[src/rtl/camera_pkg.sv]
// rtl/camera_pkg.sv - shared state type, raster constants and LFSR step for the camera view controller
package camera_pkg;

  typedef enum logic [1:0] {
    IDLE,
    WAIT_FRAME,
    STATIC
  } cam_state_t;

  localparam int          H_TOTAL   = 800;
  localparam int          V_TOTAL   = 525;
  localparam logic [15:0] LFSR_SEED = 16'hACE1;
  localparam logic [15:0] LFSR_TAPS = 16'hB400;

  // Right-shifting Galois form: the bit shifted out folds back through the taps.
  function automatic logic [15:0] lfsr_step(input logic [15:0] v);
    return {1'b0, v[15:1]} ^ (v[0] ? LFSR_TAPS : 16'h0000);
  endfunction

endpackage

[src/rtl/static_lfsr.sv]
// rtl/static_lfsr.sv - 16-bit Galois noise source that advances only while enabled
module static_lfsr
  import camera_pkg::*;
(
  input  logic        clk,
  input  logic        reset_n,
  input  logic        enable,
  output logic [15:0] q
);

  always_ff @(posedge clk or negedge reset_n) begin
    if (!reset_n) begin
      q <= LFSR_SEED;
    end else if (enable) begin
      q <= lfsr_step(q);
    end
  end

endmodule

[src/rtl/camera_view_ctrl.sv]
// rtl/camera_view_ctrl.sv - frame-aligned camera switching with a static transition (CAMERA_STATIC_FADE_EN fades the static)
module camera_view_ctrl
  import camera_pkg::*;
#(
  parameter int NUM_CAMS      = 4,
  parameter int CAM_IDW       = 3,
  parameter int STATIC_FRAMES = 4,
  parameter int DEFAULT_CAM   = 0
) (
  input  logic                        vga_clk,
  input  logic                        reset_n,
  input  logic [9:0]                  DrawX,
  input  logic [9:0]                  DrawY,
  input  logic                        blank,
  input  logic                        cam_req_valid,
  input  logic [CAM_IDW-1:0]          cam_req_id,
  output logic                        cam_req_ready,
  output logic                        req_err,
  output logic [$clog2(NUM_CAMS)-1:0] cam_sel,
  output logic                        static_en,
  output logic [3:0]                  static_level
);

  localparam int SELW = $clog2(NUM_CAMS);
  localparam int FCW  = $clog2(STATIC_FRAMES + 1);
  localparam logic [FCW-1:0] LAST_FRAME = FCW'(STATIC_FRAMES - 1);

  cam_state_t      state;
  logic [SELW-1:0] pend_id;
  logic [FCW-1:0]  frame_cnt;
  logic [15:0]     lfsr_q;
  logic [3:0]      noise;
  logic            frame_start;
  logic            accept;
  logic            id_invalid;
  logic            id_same;
  logic            lfsr_unused;

  assign frame_start = (DrawX == 10'd0) && (DrawY == 10'd0);
  assign accept      = cam_req_valid && cam_req_ready;
  assign id_invalid  = int'(cam_req_id) >= NUM_CAMS;
  assign id_same     = int'(cam_req_id) == int'(cam_sel);

  always_ff @(posedge vga_clk or negedge reset_n) begin
    if (!reset_n) begin
      state         <= IDLE;
      cam_sel       <= SELW'(DEFAULT_CAM);
      pend_id       <= '0;
      frame_cnt     <= '0;
      cam_req_ready <= 1'b1;
      req_err       <= 1'b0;
      static_en     <= 1'b0;
    end else begin
      req_err <= 1'b0;
      case (state)
        IDLE: begin
          if (accept) begin
            if (id_invalid) begin
              req_err <= 1'b1;
            end else if (!id_same) begin
              pend_id       <= cam_req_id[SELW-1:0];
              state         <= WAIT_FRAME;
              cam_req_ready <= 1'b0;
            end
          end
        end
        WAIT_FRAME: begin
          // The swap lands on the frame_start edge so pixel (0,0) still shows the old view.
          if (frame_start) begin
            cam_sel   <= pend_id;
            frame_cnt <= '0;
            state     <= STATIC;
            static_en <= 1'b1;
          end
        end
        STATIC: begin
          if (frame_start) begin
            if (frame_cnt == LAST_FRAME) begin
              state         <= IDLE;
              static_en     <= 1'b0;
              cam_req_ready <= 1'b1;
            end else begin
              frame_cnt <= frame_cnt + FCW'(1);
            end
          end
        end
        default: begin
          state         <= IDLE;
          static_en     <= 1'b0;
          cam_req_ready <= 1'b1;
        end
      endcase
    end
  end

  static_lfsr u_lfsr (
    .clk     (vga_clk),
    .reset_n (reset_n),
    .enable  (static_en),
    .q       (lfsr_q)
  );

  assign lfsr_unused = ^lfsr_q[15:4];

`ifdef CAMERA_STATIC_FADE_EN
  logic [1:0] fade_shift;
  assign fade_shift = (int'(frame_cnt) >= 3) ? 2'd3 : 2'(frame_cnt);
  assign noise      = lfsr_q[3:0] >> fade_shift;
`else
  assign noise = lfsr_q[3:0];
`endif

  always_ff @(posedge vga_clk or negedge reset_n) begin
    if (!reset_n) begin
      static_level <= 4'd0;
    end else begin
      static_level <= (static_en && blank) ? noise : 4'd0;
    end
  end

endmodule

[config.mk]
export PLATFORM = ihp-sg13g2
export DESIGN_NAME = camera_view_ctrl
export DESIGN_NICKNAME = d
export VERILOG_FILES = /design/src/rtl/camera_pkg.sv /design/src/rtl/static_lfsr.sv /design/src/rtl/camera_view_ctrl.sv
export SDC_FILE = /design/constraint.sdc
export NUM_CORES = 1
export LEC_CHECK = 0
export ABC_AREA = 1
export ABC_CLOCK_PERIOD_IN_PS = 1200
export BUFFER_PORTS_ARGS = -buffer_cell sg13g2_buf_2
export CORE_UTILIZATION = 55
export DETAILED_ROUTE_END_ITERATION = 12
export GPL_TIMING_DRIVEN = 0
export HOLD_SLACK_MARGIN = 0.15
export PLACE_DENSITY = 0.79
export SETUP_SLACK_MARGIN = 0.5
export SLEW_MARGIN = 20
export SYNTH_ARGS = -nofsm -noshare
export SYNTH_HDL_FRONTEND = slang
export SYNTH_SLANG_ARGS = --single-unit
export TNS_END_PERCENT = 10
[constraint.sdc]
create_clock -name vga_clk -period 1.2 [get_ports vga_clk]
set_input_delay 0 -clock vga_clk [delete_from_list [all_inputs] [get_ports vga_clk]]
set_output_delay 0 -clock vga_clk [all_outputs]
set_load 0.01 [all_outputs]
==> flow_summary.yaml, run 1 <==
outcome:
  status: "complete, no violations"
setup_path:
  critPathKind: "reg -> reg"
  cp_common_cell: "nand2_1"
  critPathLaunchType: "register"
  rr_worst_depth: 7
  slowest_stage: "dfrbpq_2"
  critPathMaxStageDelay_ns: 0.21
  cp.depth: 7
  crit_path_end_kind: "register"
  crit_required_ns: 1.32
  crit_chain: "nand2_2 > o21ai_1 > nand3_1 > nand2_2 > nand2_1 > nand2_1 > nand2_1"
  worst-path-buf-inv: 0
  cp_max_fo: 3
  cp.arrival_ns: 1.01
  crit_family: "simple AND/OR/NAND/NOR gates"
yosys:
  synth_seq_area_share: 0.598
  ys_ff_latch: 32
  avgSynthCellArea_um2: 17.1
  yosys.area.top_type: "dfrbpq_1"
  synthCells: 153
  yosys_warnings: 1
  synth_top_area_share: 0.598
  synth_area_leaders: "dfrbpq_1 (60%), a21oi_1 (5.9%), nand2_1 (5.8%)"
  syn_nets: 180
  synth.distinct_cells: 18
  synth_area_um2: 2620
route:
  wl_metal2_um: 2840
  drcViolationCount: 0
  drt_iter0_markers: 68
  drtAntennaViolNets: 0
  first_pass_iters: 4
  routed-via-count: 1214
  wl_metal4_um: 254
  dr_wl_metal3_um: 1750
  viasPerCell: 5.42
  wl_um: 4840
  routedWlPerCell_um: 21.6
sta:
  min_period_over_period: 0.740
  drv_slew: 0
  setup_violations: 0
  fin_skew_ns: 0.00809
  tns_ns: 0
  slew_headroom: 0.899
  drv_fanout: 0
  fmax_mhz: 1130
  setup_ws_ns: 0.312
  tightest_slew_ns: 0.252
  finalHoldViolations: 0
  rsz0062_at_grt: "true"
  min_period_ns: 0.888
  hold_slack_ns: 0.157
layout:
  final_cell_mix: "buf_2 (45), dfrbpq_1 (28), buf_1 (19)"
  mostFrequentLayoutCell: "buf_2"
  layoutNonFillerInstCount: 224
  drive_gt1_frac: 0.362
  register_area_um2: 1570
  fin_nets: 246
  num_antenna_cells: 0
  post-route-util: 0.771
  final.fill_count: 188
  area_growth_pct: 29.7
  postLayoutCellArea_um2: 3400
  multi_input_area_um2: 963
cts:
  cts_inserted_buffers: 9
  path_clk_slew_ns: 0.06
  cts_tree: "built"
  cts_root_buffer: "buf_2"
  cts.path.max_buffers: 2
  htree_levels: 3
  clk_latency_ns: 0.24
  cts.sinks: 32
pwr:
  ir_drop_mv: 5.96
  p_leak_nw: 87.6
  power.density_nw_per_um2: 692
  total_power_mw: 2.35
place:
  io_buffers: 35
  dp.cells: 196
  dp_hpwl_um: 3510
  place_ws_ns: 0.147
  gp_congestion: 0.491
  placed_area_um2: 3000
global_routing:
  overflow: 0
  grt_pass1_vias: 1250
  grt_pass1_wl_um: 7930
  grt_usage: 0.0682
  grt_max_degree: 9
  antenna_found_initial: 0
die:
  coreArea_um2: 4410
  tap_cells: 0
  die_w_um: 104
  fp-row-count: 17
  ioPinCount: 36
  die_y_um: 104
  die-area_um2: 10800
  initial_core_util: 0.595
worst_hold_path:
  hp-class: "in -> async"
flow_run:
  maxCapViolations: 0
## power breakdown
group / internal, mW / total [mW] / switching, mW
Clock: 0.212 / 0.460 / 0.248
Sequential: 1.54 / 1.57 / 0.0277
Combinational: 0.127 / 0.328 / 0.201
## synth_stat cells
cell type,instances
a21oi_1,17
a21oi_2,1
and2_1,1
buf_1,3
dfrbpq_1,32
inv_1,17
inv_2,1
mux2_1,4
nand2_1,21
nand2_2,5
nand3_1,5
nor2_1,19
nor2_2,12
nor2b_1,1
nor3_1,3
o21ai_1,6
xnor2_1,4
xor2_1,1
## per-layer routing
layer	part of all wire	vias to the layer above	track usage
Metal1	-	647	-
Metal4	0.052	0	0.00361
Metal3	0.36	35	0.0882
Metal2	0.59	532	0.196
Metal5	0	-	0
## final timing paths
kind / startpoint / endpoint / slack, ns
max in group asynchronous: reset_n / u_lfsr.q[12]$_DFFE_PN0P_ / 0.72
setup reg to reg: frame_cnt[1]$_DFFE_PN0P_ / static_en$_DFFE_PN0P_ / 0.31
hold reg to reg: u_lfsr.q[12]$_DFFE_PN0P_ / u_lfsr.q[11]$_DFFE_PN1P_ / 0.27
hold / removal: reset_n / u_lfsr.q[5]$_DFFE_PN1P_ / 0.16
setup / recovery: frame_cnt[1]$_DFFE_PN0P_ / static_en$_DFFE_PN0P_ / 0.31
min in group vga_clk: DrawY[1] / state[1]$_DFFE_PN0P_ / 0.17
## flip-flops by register name (all words and copies together), names as in the netlist
register       flops
cam_req_ready      1
u_lfsr.q          16
static_en          1
frame_cnt          3
cam_sel            2
pend_id            2
state              2
static_level       4
req_err            1
## cells by family after synthesis
group | count (synthesis) | share of synthesized area
simple gates | 67 | 0.216
xor+xnor | 5 | 0.0277
compound gates | 24 | 0.0851
flops | 32 | 0.598
buf+inv | 21 | 0.0463
mux | 4 | 0.0277
## cell type report
cell class / instances / share of cell area
multi-input combinational: 100 / 0.283
sequential: 32 / 0.463
clock buffer: 16 / 0.0389
buffer: 3 / 0.0160
inverter: 18 / 0.0304
timing repair buffer: 55 / 0.169
## worst reg2reg max path, stage delays in order (launching register included)
cell and delay, ns:
dfrbpq_2 0.21, nand2_2 0.05, o21ai_1 0.17, nand3_1 0.14, nand2_2 0.06, nand2_1 0.06, nand2_1 0.04, nand2_1 0.04
## what timing repair did
action / 4_1_cts / 5_1_grt
setup buffers: 5 / 1
endpoints found under the hold margin: 14 / 0
pin swaps: 5 / 2
gates resized for setup: 20 / 2
hold buffers: 6 / 0
endpoints found under the setup margin: 30 / 20
Power figures use the tool's default switching activity.
==> run 2, diff against run 1 <==
--- a/config.mk
+++ b/config.mk
@@ -6,13 +6,13 @@
 export NUM_CORES = 1
 export LEC_CHECK = 0
 export ABC_AREA = 1
-export ABC_CLOCK_PERIOD_IN_PS = 1200
+export ABC_CLOCK_PERIOD_IN_PS = 850
 export BUFFER_PORTS_ARGS = -buffer_cell sg13g2_buf_2
-export CORE_UTILIZATION = 55
+export CORE_UTILIZATION = 53
 export DETAILED_ROUTE_END_ITERATION = 12
 export GPL_TIMING_DRIVEN = 0
 export HOLD_SLACK_MARGIN = 0.15
-export PLACE_DENSITY = 0.79
+export PLACE_DENSITY = 0.76
 export SETUP_SLACK_MARGIN = 0.5
 export SLEW_MARGIN = 20
 export SYNTH_ARGS = -nofsm -noshare
==> constraint.sdc (replaced) <==
create_clock -name vga_clk -period 0.85 [get_ports vga_clk]
set_input_delay 0 -clock vga_clk [delete_from_list [all_inputs] [get_ports vga_clk]]
set_output_delay 0 -clock vga_clk [all_outputs]
set_load 0.01 [all_outputs]
==> run 2 against run 1 <==
Net effect: the flow now finishes with violations (hold timing, setup timing); die area increased by 2.5%; first-iteration DRC count increased by 4.4%; core utilization increased by 3.0 points; highest routed layer unchanged.
==> flow_summary.yaml, run 2 (synthesis gave the netlist of run 1 again) <==
sta:
  drv_fanout: 0
  min_period_over_period: 1.06
  setup_violations: 5
  slew_headroom: 0.905
  rsz0062_at_grt: "true"
  fin_skew_ns: 0.00420
  finalHoldViolations: 3
  hold_slack_ns: -0.0351
  min_period_ns: 0.900
  tightest_slew_ns: 0.238
  drv_slew: 0
  setup_ws_ns: -0.0504
  tns_ns: -0.172
  fmax_mhz: 1110
outcome:
  violations: "hold timing, setup timing"
  status: "finished with violations"
cts:
  path_clk_slew_ns: 0.04
  cts_root_buffer: "buf_4"
  htree_levels: 3
  cts.sinks: 32
  clk_latency_ns: 0.22
  cts.path.max_buffers: 2
  cts_tree: "built"
  cts_inserted_buffers: 9
route:
  viasPerCell: 5.49
  drtAntennaViolNets: 0
  wl_um: 5340
  routedWlPerCell_um: 23.1
  drt_iter0_markers: 71
  drcViolationCount: 0
  routed-via-count: 1269
  first_pass_iters: 4
global_routing:
  grt_max_degree: 9
  grt_pass1_vias: 1361
  antenna_found_initial: 0
  grt_usage: 0.0730
  overflow: 0
  grt_pass1_wl_um: 8590
layout:
  final_cell_mix: "buf_2 (36), dfrbpq_1 (26), buf_1 (20)"
  final.fill_count: 186
  post-route-util: 0.801
  num_antenna_cells: 0
  postLayoutCellArea_um2: 3820
  mostFrequentLayoutCell: "buf_2"
  largest_register: "u_lfsr.q"
  largest_register_ffs: 16
  drive_gt1_frac: 0.537
  layoutNonFillerInstCount: 231
  fin_nets: 253
  area_growth_pct: 45.6
  reg_top3: "u_lfsr.q: 16 flops, static_level: 4 flops, frame_cnt: 3 flops"
pwr:
  p_leak_nw: 94.5
  ir_drop_mv: 6.97
  power.density_nw_per_um2: 958
  total_power_mw: 3.66
die:
  die-area_um2: 11100
  die_w_um: 105
  coreArea_um2: 4770
  die_y_um: 105
  tap_cells: 0
  initial_core_util: 0.550
  fp-row-count: 18
  ioPinCount: 36
place:
  gp_congestion: 0.508
  place_ws_ns: -0.193
  dp_hpwl_um: 3500
  dp.cells: 196
  placed_area_um2: 3000
  io_buffers: 35
setup_path:
  cp.arrival_ns: 1.00
  crit_path_end_kind: "register"
  cp_max_fo: 3
  critPathLaunchType: "register"
  critPathKind: "reg -> reg"
  crit_required_ns: 0.95
worst_hold_path:
  hp-class: "in -> reg"
flow_run:
  maxCapViolations: 0
-- run 2: final timing paths --
path	startpoint	endpoint	slack, ns	depth (start not counted)
worst max-delay path	frame_cnt[1]$_DFFE_PN0P_	state[1]$_DFFE_PN0P_	-0.05	7
worst min-delay path	cam_req_id[1]	pend_id[1]$_DFFE_PN0P_	-0.04	3
worst max register to register	frame_cnt[1]$_DFFE_PN0P_	state[1]$_DFFE_PN0P_	-0.05	7
worst min register to register	u_lfsr.q[8]$_DFFE_PN0P_	u_lfsr.q[7]$_DFFE_PN1P_	0.28	1
max in group asynchronous	reset_n	u_lfsr.q[9]$_DFFE_PN0P_	0.52	3
min in group asynchronous	reset_n	static_level[3]$_DFF_PN0_	0.12	2
-- run 2: critical path: stages, from the launching register on --
cell	delay (ns)
dfrbpq_2	0.19
nand2_2	0.06
o21ai_1	0.17
nand3_1	0.14
nand2_2	0.07
nand2_2	0.05
nand2_1	0.04
nand2_1	0.06
-- run 2: power breakdown --
part / switching, mW / internal, mW
clock network: 0.380 / 0.479
registers: 0.0453 / 2.18
logic: 0.328 / 0.244
-- run 2: repair_timing --
item | CTS | global route
resized for setup | 58 | 19
setup buffers | 11 | 8
pin swaps | 26 | 10
endpoints found under the setup margin | 65 | 51
endpoints found under the hold margin | 11 | 9
-- run 2: cell type report --
cell class / count / area, um^2 / share of cell area
repair buffers: 62 / 797 / 0.208
multi-input cells: 100 / 1080 / 0.283
inverters: 18 / 123 / 0.0323
plain buffers: 3 / 61.7 / 0.0161
flip-flops and latches: 32 / 1580 / 0.413
clock buffers: 16 / 181 / 0.0475
-- run 2: metal layers --
| layer | GRT usage | up-vias | wire [um] | share of wire |
|---|---|---|---|---|
| Metal5 | 0 | - | 0 | 0 |
| Metal4 | 0 | 0 | 148 | 0.028 |
| Metal3 | 0.102 | 23 | 2020 | 0.38 |
| Metal2 | 0.203 | 583 | 3180 | 0.59 |
| Metal1 | - | 663 | - | - |
==> run 3, diff against run 2 <==
--- a/config.mk
+++ b/config.mk
@@ -8,11 +8,11 @@
 export ABC_AREA = 1
 export ABC_CLOCK_PERIOD_IN_PS = 850
 export BUFFER_PORTS_ARGS = -buffer_cell sg13g2_buf_2
-export CORE_UTILIZATION = 53
+export CORE_UTILIZATION = 50
 export DETAILED_ROUTE_END_ITERATION = 12
 export GPL_TIMING_DRIVEN = 0
 export HOLD_SLACK_MARGIN = 0.15
-export PLACE_DENSITY = 0.76
+export PLACE_DENSITY = 0.72
 export SETUP_SLACK_MARGIN = 0.5
 export SLEW_MARGIN = 20
 export SYNTH_ARGS = -nofsm -noshare
==> run 3 against run 2 <==
Net effect: the run still ends with hold timing, setup timing unresolved; die area up 4.0%; clock-buffer cell count is the same; sequential share of layout area is 0.22 points lower; largest power group unchanged.
==> flow_summary.yaml, run 3 (synthesis gave the netlist of run 1 again) <==
layout:
  final.fill_count: 196
  area_growth_pct: 46.7
  mostFrequentLayoutCell: "buf_2"
  drive_gt1_frac: 0.564
  num_antenna_cells: 0
  postLayoutCellArea_um2: 3850
  layoutNonFillerInstCount: 227
  largest_register: "u_lfsr.q"
  final_cell_mix: "buf_2 (34), dfrbpq_1 (24), nand2_2 (18), buf_1 (18), nor2_2 (17)"
  largest_register_ffs: 16
  fin_nets: 249
  reg_top3: "u_lfsr.q: 16 flops, static_level: 4 flops, frame_cnt: 3 flops"
sta:
  setup_ws_ns: -0.0637
  hold_slack_ns: -0.0427
  slew_headroom: 0.902
  min_period_over_period: 1.07
  fmax_mhz: 1090
  fin_skew_ns: 0.00562
  drv_fanout: 0
  drv_slew: 0
  setup_violations: 5
  tns_ns: -0.204
  tightest_slew_ns: 0.245
  finalHoldViolations: 3
  min_period_ns: 0.914
  rsz0062_at_grt: "true"
setup_path:
  reg2reg_to: "state[1]$_DFFE_PN0P_"
  cp-endpoint: "state[1]$_DFFE_PN0P_"
  startpoint: "frame_cnt[1]$_DFFE_PN0P_"
  crit_path_end_kind: "register"
  critPathKind: "reg -> reg"
  crit_required_ns: 0.95
  ff2ff_setup_slack_ns: -0.06
  cp_max_fo: 3
  rr_worst_depth: 7
  cp.arrival_ns: 1.02
  critPathLaunchType: "register"
  r2r-start: "frame_cnt[1]$_DFFE_PN0P_"
route:
  first_pass_iters: 4
  routedWlPerCell_um: 24.6
  routed-via-count: 1250
  wl_um: 5580
  viasPerCell: 5.51
  drcViolationCount: 0
  drtAntennaViolNets: 0
  drt_iter0_markers: 79
die:
  die_y_um: 107
  ioPinCount: 36
  initial_core_util: 0.536
  coreArea_um2: 4900
  die-area_um2: 11500
  tap_cells: 0
  fp-row-count: 18
  die_w_um: 107
global_routing:
  grt_pass1_vias: 1292
  overflow: 0
  grt_usage: 0.0709
  antenna_found_initial: 0
  grt_pass1_wl_um: 8450
  grt_max_degree: 9
place:
  dp.cells: 196
  place_ws_ns: -0.230
  placed_area_um2: 3000
  dp_hpwl_um: 3570
  gp_congestion: 0.511
  io_buffers: 35
cts:
  path_clk_slew_ns: 0.04
  clk_latency_ns: 0.22
  cts_root_buffer: "buf_4"
  cts_tree: "built"
  cts.sinks: 32
  htree_levels: 3
  cts_inserted_buffers: 9
  cts.path.max_buffers: 2
pwr:
  ir_drop_mv: 6.17
  p_leak_nw: 102
  power.density_nw_per_um2: 953
outcome:
  status: "finished with violations"
  violations: "hold timing, setup timing"
worst_hold_path:
  hp-class: "in -> reg"
flow_run:
  maxCapViolations: 0
[run 3: layer usage]
| layer | vias to the layer above | track usage | wire (um) |
|---|---|---|---|
| Metal3 | 20 | 0.0964 | 1960 |
| Metal5 | - | 0 | 0 |
| Metal2 | 577 | 0.198 | 3510 |
| Metal1 | 653 | - | - |
| Metal4 | 0 | 0.00213 | 122 |
[run 3: layout make-up]
cell class / instances / area, um^2 / area share
clock buffers: 16 / 181 / 0.0471
plain buffers: 3 / 76.2 / 0.0198
repair buffers: 58 / 793 / 0.206
inverters: 18 / 123 / 0.0320
flip-flops and latches: 32 / 1580 / 0.411
multi-input cells: 100 / 1090 / 0.284
[run 3: per-stage QoR]
step           power, mW   util  hold WS [ns]
5_1_grt             3.81  0.786       -0.0523
4_1_cts             3.56  0.757       -0.0544
2_1_floorplan       2.49      -        0.0896
3_3_place_gp        2.61  0.601         0.178
3_5_place_dp        2.64  0.613         0.183
6_report            3.67  0.786       -0.0427
[run 3: worst min path at each step]
stage / start / to / slack (ns) / cells after the start
after floorplan: cam_req_valid / req_err$_DFF_PN0_ / 0.09 / 2
after global placement: cam_req_valid / req_err$_DFF_PN0_ / 0.18 / 3
after detailed placement: cam_req_valid / req_err$_DFF_PN0_ / 0.18 / 3
after CTS: cam_req_valid / req_err$_DFF_PN0_ / -0.05 / 3
after global routing: cam_req_valid / req_err$_DFF_PN0_ / -0.05 / 3
final: cam_req_valid / req_err$_DFF_PN0_ / -0.04 / 3
[run 3: worst max-delay path: stages, from the launching register on]
cell and delay, ns:
dfrbpq_2 0.20, nand2_2 0.06, o21ai_1 0.16, nand3_1 0.14, nand2_2 0.08, nand2_2 0.08, nand2_2 0.04, nand2_1 0.04
[run 3: timing repair]
item / in CTS / in global routing
setup buffers: 11 / 4
endpoints found under the hold margin: 14 / 18
endpoints found under the setup margin: 57 / 53
pin swaps: 17 / 10
resized for setup: 63 / 22
[run 3: report_power, final]
group,switching (mW),internal (mW)
logic,0.355,0.210
clock network,0.386,0.479
registers,0.0502,2.19
total,0.791,2.88
